`src/rtl/freq_meas_ctrl.sv`:
```
// Frequency-counter measurement sequencer: gates a synchronized input edge counter,
// hands the latched count to a BCD converter, holds the result, then re-arms or stops.
module freq_meas_ctrl #(
    parameter int unsigned CLK_HZ      = 50_000_000,
    parameter int unsigned CNT_W       = 32,
    parameter int unsigned MAX_COUNT   = 999_999,
    parameter int unsigned HOLD_CYCLES = 25_000_000
) (
    input  logic             clk,
    input  logic             rst,
    input  logic             signal_in,
    input  logic             run,
    input  logic             single,
    input  logic [1:0]       gate_sel,
    input  logic             bcd_done,
    output logic             bcd_start,
    output logic [CNT_W-1:0] count_out,
    output logic [1:0]       gate_tag,
    output logic             overflow,
    output logic             valid,
    output logic             busy
);

    typedef enum logic [2:0] {
        S_IDLE, S_ARM, S_GATE, S_LATCH, S_CONV, S_HOLD
    } state_t;

    localparam logic [31:0] GATE_1S    = 32'(CLK_HZ);
    localparam logic [31:0] GATE_100MS = 32'(CLK_HZ / 10);
    localparam logic [31:0] GATE_10MS  = 32'(CLK_HZ / 100);
    localparam logic [31:0] GATE_10S   = 32'(CLK_HZ * 10);
    localparam logic [31:0] HOLD_LOAD  = 32'(HOLD_CYCLES - 1);
    localparam logic [CNT_W-1:0] MAX_C = CNT_W'(MAX_COUNT);

    state_t           state_q, state_d;
    logic [31:0]      timer_q, timer_d;
    logic [CNT_W-1:0] counter_q, counter_d;
    logic             ovf_q, ovf_d;
    logic [1:0]       gate_lat_q, gate_lat_d;
    logic [CNT_W-1:0] count_out_q, count_out_d;
    logic [1:0]       gate_tag_q, gate_tag_d;
    logic             overflow_q, overflow_d;
    logic             bcd_start_q, bcd_start_d;
    logic             sync1_q, sync2_q, prev_q;
    logic             edge_det;

    function automatic logic [31:0] gate_len(input logic [1:0] sel);
        case (sel)
            2'b00:   return GATE_1S;
            2'b01:   return GATE_100MS;
            2'b10:   return GATE_10MS;
            default: return GATE_10S;
        endcase
    endfunction

    assign edge_det = sync2_q & ~prev_q;

    always_comb begin
        state_d     = state_q;
        timer_d     = timer_q;
        counter_d   = counter_q;
        ovf_d       = ovf_q;
        gate_lat_d  = gate_lat_q;
        count_out_d = count_out_q;
        gate_tag_d  = gate_tag_q;
        overflow_d  = overflow_q;
        bcd_start_d = 1'b0;
        case (state_q)
            S_IDLE: begin
                if (run || single) state_d = S_ARM;
            end
            S_ARM: begin
                counter_d  = '0;
                ovf_d      = 1'b0;
                gate_lat_d = gate_sel;
                timer_d    = gate_len(gate_sel) - 32'd1;
                state_d    = S_GATE;
            end
            S_GATE: begin
                if (edge_det) begin
                    if (counter_q >= MAX_C) ovf_d = 1'b1;
                    else                    counter_d = counter_q + CNT_W'(1);
                end
                // The final gate cycle's edge is folded in before the result is latched,
                // so the outputs are already stable during the LATCH/bcd_start cycle.
                if (timer_q == 32'd0) begin
                    count_out_d = counter_d;
                    overflow_d  = ovf_d;
                    gate_tag_d  = gate_lat_q;
                    bcd_start_d = 1'b1;
                    state_d     = S_LATCH;
                end else begin
                    timer_d = timer_q - 32'd1;
                end
            end
            S_LATCH: state_d = S_CONV;
            S_CONV: begin
                if (bcd_done) begin
                    timer_d = HOLD_LOAD;
                    state_d = S_HOLD;
                end
            end
            S_HOLD: begin
                if (timer_q == 32'd0) state_d = run ? S_ARM : S_IDLE;
                else                  timer_d = timer_q - 32'd1;
            end
            default: state_d = S_IDLE;
        endcase
    end

    always_ff @(posedge clk) begin
        if (rst) begin
            state_q     <= S_IDLE;
            timer_q     <= '0;
            counter_q   <= '0;
            ovf_q       <= 1'b0;
            gate_lat_q  <= 2'b00;
            count_out_q <= '0;
            gate_tag_q  <= 2'b00;
            overflow_q  <= 1'b0;
            bcd_start_q <= 1'b0;
            sync1_q     <= 1'b0;
            sync2_q     <= 1'b0;
            prev_q      <= 1'b0;
        end else begin
            state_q     <= state_d;
            timer_q     <= timer_d;
            counter_q   <= counter_d;
            ovf_q       <= ovf_d;
            gate_lat_q  <= gate_lat_d;
            count_out_q <= count_out_d;
            gate_tag_q  <= gate_tag_d;
            overflow_q  <= overflow_d;
            bcd_start_q <= bcd_start_d;
            sync1_q     <= signal_in;
            sync2_q     <= sync1_q;
            prev_q      <= sync2_q;
        end
    end

    assign bcd_start = bcd_start_q;
    assign count_out = count_out_q;
    assign gate_tag  = gate_tag_q;
    assign overflow  = overflow_q;
    assign valid     = (state_q == S_CONV) && bcd_done;
    assign busy      = (state_q != S_IDLE);

endmodule

```
`config.mk`:
```
export PLATFORM = asap7
export DESIGN_NAME = freq_meas_ctrl
export DESIGN_NICKNAME = d
export VERILOG_FILES = /design/src/rtl/freq_meas_ctrl.sv
export SDC_FILE = /design/constraint.sdc
export NUM_CORES = 1
export LEC_CHECK = 0
export ABC_AREA = 1
export BUFFER_PORTS_ARGS = -buffer_cell BUFx2_ASAP7_75t_R
export CORE_MARGIN = 1
export CORE_UTILIZATION = 55
export CORNER = BC
export DETAILED_ROUTE_END_ITERATION = 12
export PLACE_DENSITY = 0.73
export REMOVE_ABC_BUFFERS = 1
export SKIP_CTS_REPAIR_TIMING = 1
export SLEW_MARGIN = 20
export SYNTH_ARGS = -nofsm -noshare
export SYNTH_HDL_FRONTEND = slang
export SYNTH_SLANG_ARGS = --single-unit
```
`constraint.sdc`:
```
# times in ps, capacitances in fF
create_clock -name clk -period 340 [get_ports clk]
set_input_delay 68 -clock clk [delete_from_list [all_inputs] [get_ports clk]]
set_output_delay 68 -clock clk [all_outputs]
set_load 0.5 [all_outputs]
```
**After elaboration in Yosys (flattened, before gate mapping)**

Cells that the tools add are included.

- Register bits after elaboration: 109
- Output and inout bits: 38

- $add $sub $neg: 3
- Magnitude comparators: 1
- Equality and inequality tests: 12
- Mux-type cells: 18
- Bitwise operators: 3
- Reduce and logical (&&, ||, !) cells: 13

Operators by type and width:

| kind | count |
|---|---|
| 32-bit 2-to-1 mux | 5 |
| 32-bit one-hot mux with 3 select lines | 1 |
| 29-bit one-hot mux with 3 select lines | 1 |
| 32-bit one-hot mux with 2 select lines | 1 |
| 32-bit by 1-bit subtractor with 32-bit output (second input constant) | 2 |
| 32-bit by 1-bit adder with 32-bit output (second input constant) | 1 |
| 32-bit by 20-bit >= comparator with 1-bit output (second input constant) | 1 |
| 32-bit logical NOT | 1 |
| 3-bit one-hot mux with 6 select lines | 1 |
| 3-bit 2-to-1 mux | 4 |
| 2-bit != test (second input constant) | 5 |
| 3-bit by 2-bit == test with 1-bit output (second input constant) | 2 |
| 3-bit == test (second input constant) | 2 |
| 3-bit nonzero test | 2 |
| 1-bit 2-to-1 mux | 4 |
| 4-bit AND reduction | 1 |
| 2-bit OR reduction | 2 |
| 3-bit by 1-bit == test with 1-bit output (second input constant) | 1 |
| 3-bit logical NOT | 1 |
| 3-bit AND reduction | 1 |
| 2-bit by 1-bit == test with 1-bit output (second input constant) | 1 |
| 2-bit == test (second input constant) | 1 |
| 2-bit logical NOT | 1 |
| 1-bit inverter | 2 |
| other kinds (6) | 6 |

**Depth between registers and ports, before layout**

Gate-level depths: netlist of run 1.

- Word-level depth: 5
- Depth in mapped cells: 14
- Mapped depth without buffers: 13

**Worst setup path after synthesis of run 1**

Ideal clock, no wire load.

- Path type: input-to-reg
- Start: in gate_sel[0]
- End: reg timer_q[27]
- Setup time: 13.9 ps
- Arrival: 262.5 ps
- Required time: 326.1 ps
- Slack: 63.6 ps
- Cell stages on the path: 13
- Path buffers: 1
- Path through: BUFx3 NOR2x1 INVx1 NOR2x1 NOR2x2 NAND2x1 NOR2x1 NAND2x1 NOR2x1 NAND2x1 NAND2x1 AO21x1 AOI21x1

- Cells in the longest elaborated chain, start to end: 5
- Elaborated cells between the ends (all ways): 7
- Classes of those cells: add/sub: 1; eq/ne: 2; mux: 3; reduce/logical: 1

Ends and longest elaborated chain:

| what | RTL line | text |
|---|---|---|
| start, declared | 14 | `input logic [1:0] gate_sel,` |
| 2-bit == test (tied with other cells) | 48 | `case (sel)` |
| 29-bit one-hot mux with 3 select lines (*) | 48 |  |
| 32-bit 2-to-1 mux (*) | 68 | `case (state_q)` |
| 32-bit by 1-bit subtractor with 32-bit output (*) | 76 | `timer_d = gate_len(gate_sel) - 32'd1;` |
| 32-bit one-hot mux with 3 select lines (*) | 68 |  |
| end signal, assigned | 127 | `timer_q <= timer_d;` |
| end, declared | 36 | `logic [31:0] timer_q, timer_d;` |

Every way passes the cells marked *; elsewhere a longest branch is shown, timed or not. The select of a mux whose other input is x is not followed.
A chain may end at the register's enable or synchronous reset.

**Worst setup path after layout of run 1**

- Start: reg state_q[2]
- End: reg timer_q[23]

- Cells in the longest elaborated chain, start to end: 4
- Elaborated cells between the ends (all ways): 10
- Classes of those cells: eq/ne: 6; mux: 1; reduce/logical: 3

Ends and longest elaborated chain:

| what | RTL line | text |
|---|---|---|
| start, declared | 35 | `state_t state_q, state_d;` |
| start signal, assigned | 126 | `state_q <= state_d;` |
| 3-bit == test / 3-bit by 2-bit == test with 1-bit output (equally long branches) | 68 |  |
| 2-bit OR reduction (no source line) | n/a |  |
| 2-bit != test (no source line) / 3-bit nonzero test (equally long branches) | n/a |  |
| 3-bit AND reduction (no source line) | n/a |  |

Parallel ways exist; a longest one is shown, timed or not.

==> impl_metrics.ini, run 1 <==
[outcome]
status = complete, no violations

[critical_path]
path_class = register to register
arrival_ps = 353
path_max_fanout = 12
cp-end-kind = register
required_ps = 381
cp-start-kind = register

[detailed_routing]
dr.pass1.iters = 4
drt_iter0_drc = 133
totalWireLength_um = 2020
wirelength_m2_um = 854
wl_per_cell_um = 1.89
ant_nets = 0
top_layer = M5
drc = 0
avgViaCountPerCell = 6.98
dr_wl_m4_um = 147
vias = 7471
wl_m3_um = 986

[die]
die_x_um = 16.1
io_pins = 46
die-area_um2 = 259
core_um2 = 193
num_rows = 51
die_h_um = 16.1
start_util_pct = 56.6

[global_route]
overflow = 0
grt_usage_pct = 9.68
grt_max_degree = 32
grt_pass1_vias = 6737
grt_pass1_wl_um = 3290

[cts]
htreeDepth = 3
numCtsBuffers = 9
clock-sinks = 109
clock_latency_ps = 54
cts_buffer_depth = 2
cts_tree = built
cts.clk_slew.worst_paths_ps = 27
clockRootBuffer = BUFx4

[pwr]
p_leak_nw = 73.5
switchingPower_w = 0.00121
p_int_w = 0.00118
power.share.switching_pct = 50.7
design_power_total_w = 0.00239
clockPowerShare_pct = 12.1
p_comb_share_pct = 60.4
powerDensity_nw_per_um2 = 20600
peakVddDrop_mv = 7.08
pwr-share-seq_pct = 27.6

[timing]
finalClockSkew_ps = 4.93
fin_crit_ps = 313
hold_viol_final = 0
rsz0062_at_grt = false
fin_ws_ps = 27.4
drv_slew = 0
max_freq_mhz = 3200
worst_slew_pin_slew_ps = 130
slew_headroom_pct = 59.3
tns_ps = 0
setup_viol = 0
post-route-period-util_pct = 91.9

[placement]
port_buffers = 45
place_congestion = 0.573
dp_slack_ps = 37.3
dp_hpwl_um = 1580
place_area_um2 = 114

[job]
cap_violations = 0

[yosys]
ys_ff_latch = 109
postSynthAreaPerCell_um2 = 0.117
ys.warnings.count = 1
syn_area_um2 = 109
synth_ff_type = DFFHQNx1
yosysSeqAreaShare_pct = 29.1
ys_async_sr_fraction_pct = 0
ys_types = 33
netlist_instances = 931

[final_layout]
drive_above_1_share_pct = 16.4
syn_to_final_growth_pct = 6.13
postLayoutCoreUtil_pct = 60.0
nFillCells = 1104
n_antenna_cell = 0
design_area_um2 = 116
final_net_count = 971

[hold_path]
hp-class = primary input to register
## cell usage after synthesis (6+ instances only)
master | n | area (µm²)
AND3x1 | 46 | 4.02
NOR2x2 | 10 | 1.46
NAND3x1 | 24 | 3.85
NAND2x2 | 6 | 0.875
XOR2x2 | 16 | 2.57
BUFx3 | 9 | 0.787
NOR2x1 | 93 | 8.14
OA21x2 | 9 | 0.919
NAND2x1 | 152 | 13.3
INVx1 | 134 | 5.86
OR4x1 | 7 | 0.714
AOI21x1 | 116 | 13.5
AO21x1 | 16 | 1.40
AND4x1 | 26 | 2.65
OAI21x1 | 74 | 8.63
NOR3x1 | 8 | 1.28
BUFx2 | 26 | 1.90
AND2x2 | 19 | 1.66
DFFHQNx1 | 109 | 31.8
## per-layer routing
metal | track usage, % | vias up
M3 | 19.0 | 309
M6 | 0 | 0
M4 | 1.30 | 34
M5 | 2.08 | 0
M7 | 0 | -
M2 | 24.6 | 4078
M1 | - | 3050
## area by class of cell
type | count | area [µm²] | share of cell area, %
sequential | 109 | 31.8 | 27.4
timing repair buffer | 65 | 5.09 | 4.38
multi-input combinational | 638 | 67.4 | 58.1
clock inverter | 7 | 1.50 | 1.29
inverter | 140 | 6.37 | 5.49
tap | 102 | 2.97 | 2.56
clock buffer | 9 | 0.919 | 0.791
## state kept, by name (all words and copies together), names as in the netlist, 2 cells and up
signal      cells
count_out      32
counter_q      32
gate_lat_q      2
gate_tag        2
state_q         3
timer_q        32
## cells in the final DEF (no fill, tap or decap), types with 5 or more instances in the layout
cell type,synthesis,final
NAND3x1,24,24
BUFx3,9,19
NOR2x2,10,10
OR4x1,7,7
BUFx4,1,9
INVx1,134,133
OA21x2,9,9
BUFx2,26,45
AOI21x1,116,116
AND3x1,46,45
OAI21x1,74,74
NAND2x2,6,6
AO21x1,16,16
NAND2x1,152,152
NOR2x1,93,93
NOR3x1,8,8
OR2x2,5,5
AND2x2,19,19
DFFHQNx1,109,109
XOR2x2,16,16
AND4x1,26,26
## worst max-delay path: stages, from the launching register on
cell	delay (ps)
DFFHQNx1	68
NAND3x2	49
NOR2x1	46
NOR2x2	18
NAND2x1	14
NOR2x1	21
AND3x1	30
AND3x1	26
OAI21x1	9
AOI21x1	11
## metrics by stage
step,std cells,hold WS (ps)
floorplan,887,32.4
global placement,1054,32.9
detailed placement,1054,33.2
CTS,1070,23.2
global route,1070,22.6
finish,1070,24.8
## path summary, 6_finish.rpt
path                   start          end  slack [ps]  depth (start not counted)
setup / recovery  state_q[2]  timer_q[23]          27                          9
hold / removal     signal_in      sync1_q          25                          2
setup reg to reg  state_q[2]  timer_q[23]          27                          9
hold reg to reg      sync1_q      sync2_q          34                          1
## kinds of logic after synthesis
| group | count (synthesis) | synth area share, % |
|---|---|---|
| flip-flops | 109 | 29.1 |
| buffers and inverters | 184 | 9.29 |
| AND/OR/NAND/NOR | 403 | 36.4 |
| XOR/XNOR | 17 | 2.49 |
| AO/OA/AOI/OAI | 218 | 22.8 |
## power by group through the flow
stage | logic (W) | clock network (W) | registers [W]
after floorplan | 0.00125 | 0 | 0.000685
after global placement | 0.00144 | 0 | 0.000679
after detailed placement | 0.00144 | 0 | 0.000679
after CTS | 0.00144 | 0.000292 | 0.000659
after global routing | 0.00151 | 0.000304 | 0.000664
final | 0.00144 | 0.000288 | 0.000660
(Power assumes the default switching activity.)
==> run 2: changes to the inputs <==
- CORE_UTILIZATION: 55 -> 45
- PLACE_DENSITY: 0.73 -> 0.62
- SETUP_SLACK_MARGIN: default -> 40.0
==> run 2 against run 1 <==
Net effect: count of clock-buffer cells in the layout unchanged; largest cell class unchanged; register-to-register slack improved by 21 ps; maximum frequency increased by 7.3%; design area grew 2.2%; largest power group unchanged.
==> impl_metrics.ini, run 2 (synthesis gave the netlist of run 1 again) <==
[outcome]
status = complete, no violations

[job]
cap_violations = 0

[global_route]
grt_max_degree = 50
grt_pass1_vias = 6671
grt_usage_pct = 8.49
overflow = 0
grt_pass1_wl_um = 3350

[critical_path]
cp-end-kind = register
cp-start-kind = register
rrSetupSlack_ps = 49
required_ps = 380
reg2reg_from = state_q[1]
r2r-end = timer_q[22]
r2r_cells = 10
path_max_fanout = 18
arrival_ps = 332
path_class = register to register

[hold_path]
min_to = sync1_q
hp-start = signal_in
holdPathStages = 2
hp-class = primary input to register

[timing]
drv_slew = 0
finalClockSkew_ps = 6.48
post-route-period-util_pct = 85.7
hold_viol_final = 0
worst_slew_pin_slew_ps = 306
rsz0062_at_grt = false
tns_ps = 0
max_freq_mhz = 3430
whs_ps = 25.1
slew_headroom_pct = 4.51
fin_crit_ps = 291
setup_viol = 0

[final_layout]
syn_to_final_growth_pct = 8.52
drive_above_1_share_pct = 18.3
final_net_count = 987
multiInputGateArea_um2 = 67.5
regArea_um2 = 31.8
n_antenna_cell = 0
nFillCells = 1334
design_area_um2 = 119
final_cell_mix = 152 x NAND2x1, 133 x INVx1, 116 x AOI21x1
mostFrequentLayoutCell = NAND2x1

[detailed_routing]
totalWireLength_um = 2130
vias = 7439
drt_iter0_drc = 93
dr.pass1.iters = 4
avgViaCountPerCell = 6.78
ant_nets = 0
wl_per_cell_um = 1.94
drc = 0

[die]
die_x_um = 17.6
die-area_um2 = 309
num_rows = 57
io_pins = 46
core_um2 = 239
start_util_pct = 45.7
die_h_um = 17.6

[pwr]
peakVddDrop_mv = 9.34
powerDensity_nw_per_um2 = 20800
design_power_total_w = 0.00246
p_leak_nw = 76.0

[placement]
port_buffers = 45
place_congestion = 0.590
dp_hpwl_um = 1590
place_area_um2 = 114

[cts]
cts_buffer_depth = 2
numCtsBuffers = 9
clockRootBuffer = BUFx4
cts_tree = built
cts.clk_slew.worst_paths_ps = 26
htreeDepth = 3
clock_latency_ps = 54
clock-sinks = 109
-- run 2: changes by cell type in the layout (fill, tap and decap cells not counted), sizes merged --
cell	change
CKINVDC	+1
INV	-1
BUF	+16
-- run 2: worst max-delay path, cell delays in order, from the launching register on --
cell and delay (ps):
DFFHQNx2 65, BUFx6f 26, NAND3x2 30, OAI21x1 19, NAND2x2 23, NOR2x2 20, AND2x4 21, NAND2x2 13
NOR2x1 10, XOR2x2 21, AOI21x1 8
-- run 2: power by group --
part | leakage [nW] | internal, W | switching (W)
Combinational | 56.6 | 0.000555 | 0.000957
Clock | 1.45 | 0.0000881 | 0.000203
Sequential | 18.0 | 0.000583 | 0.0000776
-- run 2: cell type report --
type,instances,area share [%]
clock buffers,9,0.774
clock inverters,7,1.39
inverters,140,5.37
multi-input cells,638,56.9
flip-flops and latches,109,26.8
well taps,114,2.80
repair buffers,81,5.93
-- run 2: how the worst max path moves through the flow --
stage,from,slack [ps],to
global route,state_q[2],42,timer_q[22]
detailed placement,state_q[1],27,timer_q[24]
CTS,state_q[0],23,timer_q[23]
finish,state_q[1],49,timer_q[22]
global placement,state_q[0],33,timer_q[27]
floorplan,state_q[1],-156,count_out[10]
-- run 2: metal layers --
layer  GRT usage [%]  vias up  wire length [µm]  part of all wire [%]
M7                 0        -                 0                     0
M6                 0        0                 0                     0
M5              1.66        0                30                   1.4
M4              1.50       31               154                   7.2
M3              16.6      265              1030                    48
M2              21.6     4061               916                    43
M1                 -     3082                 -                     -
-- run 2: metrics by stage --
step           setup slack [ps]  instances  utilization [%]
2_1_floorplan              -156        887                -
3_3_place_gp               32.8       1062             47.6
3_5_place_dp               26.9       1062             47.6
4_1_cts                    23.1       1078             48.7
5_1_grt                    42.0       1098             49.6
6_report                   48.6       1098             49.6
==> run 3: changes to the inputs <==
- CELL_PAD_IN_SITES_DETAIL_PLACEMENT: default -> 0
- CELL_PAD_IN_SITES_GLOBAL_PLACEMENT: default -> 1
- PLACE_DENSITY: 0.62 -> 0.75
- clock period: 340 -> 280 ps (I/O delays scaled with it)
==> run 3 against run 2 <==
Net effect: design area rose by 10%; clock power increased by 23%; hold slack lost 12 ps; via count is 7.1% higher; wire length increased by 9.2%; combinational power up 54%; first-iteration DRC count is 31% higher; core utilization rose by 4.9 points; die area stayed put; worst setup slack lost 31 ps; register-to-register slack got worse by 31 ps; critical path type unchanged; largest cell class unchanged; largest power group unchanged.
==> impl_metrics.ini, run 3 (synthesis gave the netlist of run 1 again) <==
[timing]
max_freq_mhz = 3820
finalClockSkew_ps = 8.92
fin_ws_ps = 18.0
fin_crit_ps = 262
drv_slew = 0
slew_headroom_pct = 74.8
rsz0062_at_grt = true
hold_viol_final = 0
setup_viol = 0
post-route-period-util_pct = 93.6
worst_slew_pin_slew_ps = 80.7
whs_ps = 13.1

[final_layout]
drive_above_1_share_pct = 29.8
syn_to_final_growth_pct = 19.3
design_area_um2 = 131
nFillCells = 1300
n_antenna_cell = 0
final_net_count = 1085
regArea_um2 = 32.0
final_cell_mix = 140 x NAND2x1, 128 x INVx1, 116 x AOI21x1
mostFrequentLayoutCell = NAND2x1
multiInputGateArea_um2 = 69.5

[cts]
cts.clk_slew.worst_paths_ps = 27
cts_buffer_depth = 2
cts_tree = built
htreeDepth = 3
numCtsBuffers = 9
clock-sinks = 109
clock_latency_ps = 57
clockRootBuffer = BUFx4

[pwr]
peakVddDrop_mv = 9.40
powerDensity_nw_per_um2 = 26600
p_leak_nw = 90.9

[detailed_routing]
ant_nets = 0
wl_per_cell_um = 1.95
dr_wl_m4_um = 167
totalWireLength_um = 2330
vias = 7966
wirelength_m2_um = 983
avgViaCountPerCell = 6.66
dr.pass1.iters = 4
drt_iter0_drc = 122
drc = 0
wl_m3_um = 1140
top_layer = M5

[placement]
place_area_um2 = 116
dp_hpwl_um = 1700
place_congestion = 0.591
port_buffers = 45
dp_slack_ps = 0.531

[die]
start_util_pct = 45.7
io_pins = 46
die_x_um = 17.6
die-area_um2 = 309
die_h_um = 17.6
num_rows = 57
core_um2 = 239

[critical_path]
path_class = register to register
path_cells = BUFx6f, INVx6, NAND3x2, BUFx6f, NOR2x2, NOR2x1, NAND2x1, NOR2x1, NAND2x2, NOR2x1, NAND2x1, NAND2x1, AO21x1, AOI21x1
required_ps = 321
cp_num_buf_inv = 3
cp-start-kind = register
cp_top_family = simple AND/OR/NAND/NOR gates
arrival_ps = 303
cp-end-kind = register
max_stage_delay_ps = 49
slowest_stage = DFFHQNx2
path_max_fanout = 7

[global_route]
grt_pass1_vias = 6759
overflow = 0
grt_usage_pct = 8.72
grt_pass1_wl_um = 3450
grt_max_degree = 41

[outcome]
status = complete, no violations

[hold_path]
hp-class = primary input to register

[job]
cap_violations = 0
==> run 3: final cells by class <==
| class | count | share of cell area (%) |
|---|---|---|
| multi-input cells | 639 | 53.3 |
| flip-flops and latches | 109 | 24.5 |
| repair buffers | 176 | 12.6 |
| inverters | 140 | 5.01 |
| well taps | 114 | 2.55 |
| clock inverters | 7 | 1.26 |
| clock buffers | 9 | 0.704 |
| repair inverters | 2 | 0.123 |
==> run 3: report_power, final <==
group	internal (W)	switching, W	total [W]
clock	0.000107	0.000249	0.000357
combinational	0.000995	0.00134	0.00233
sequential	0.000711	0.0000741	0.000785
==> run 3: worst paths after layout <==
kind / from / end / slack, ps / depth (start not counted)
worst min register to register: sync1_q / sync2_q / 34 / 1
worst max-delay path: state_q[0] / timer_q[27] / 18 / 14
worst min-delay path: signal_in / sync1_q / 13 / 2
worst max register to register: state_q[0] / timer_q[27] / 18 / 14
==> run 3: layer usage <==
layer | up-vias | GRT usage, %
M1 | 3279 | -
M2 | 4312 | 22.3
M3 | 335 | 17.0
M4 | 40 | 1.30
M5 | 0 | 1.74
M6 | 0 | 0
M7 | - | 0
==> run 3: through the flow <==
| stage | util, % | instances | setup TNS [ps] | power [W] |
|---|---|---|---|---|
| final | 54.5 | 1196 | 0 | 0.00348 |
| after detailed placement | 48.5 | 1084 | 0 | 0.00264 |
| after CTS | 49.5 | 1100 | 0 | 0.00298 |
| after global routing | 54.5 | 1196 | 0 | 0.00358 |
| after floorplan | - | 887 | -15276 | 0.00235 |
| after global placement | 48.5 | 1084 | 0 | 0.00264 |
==> run 3: worst register-to-register path, stage by stage, from the launching register on <==
cell and delay [ps]:
DFFHQNx2 49, BUFx6f 17, INVx6 9, NAND3x2 15, BUFx6f 23, NOR2x2 13
NOR2x1 12, NAND2x1 20, NOR2x1 20, NAND2x2 14, NOR2x1 13, NAND2x1 14
NAND2x1 7, AO21x1 16, AOI21x1 9
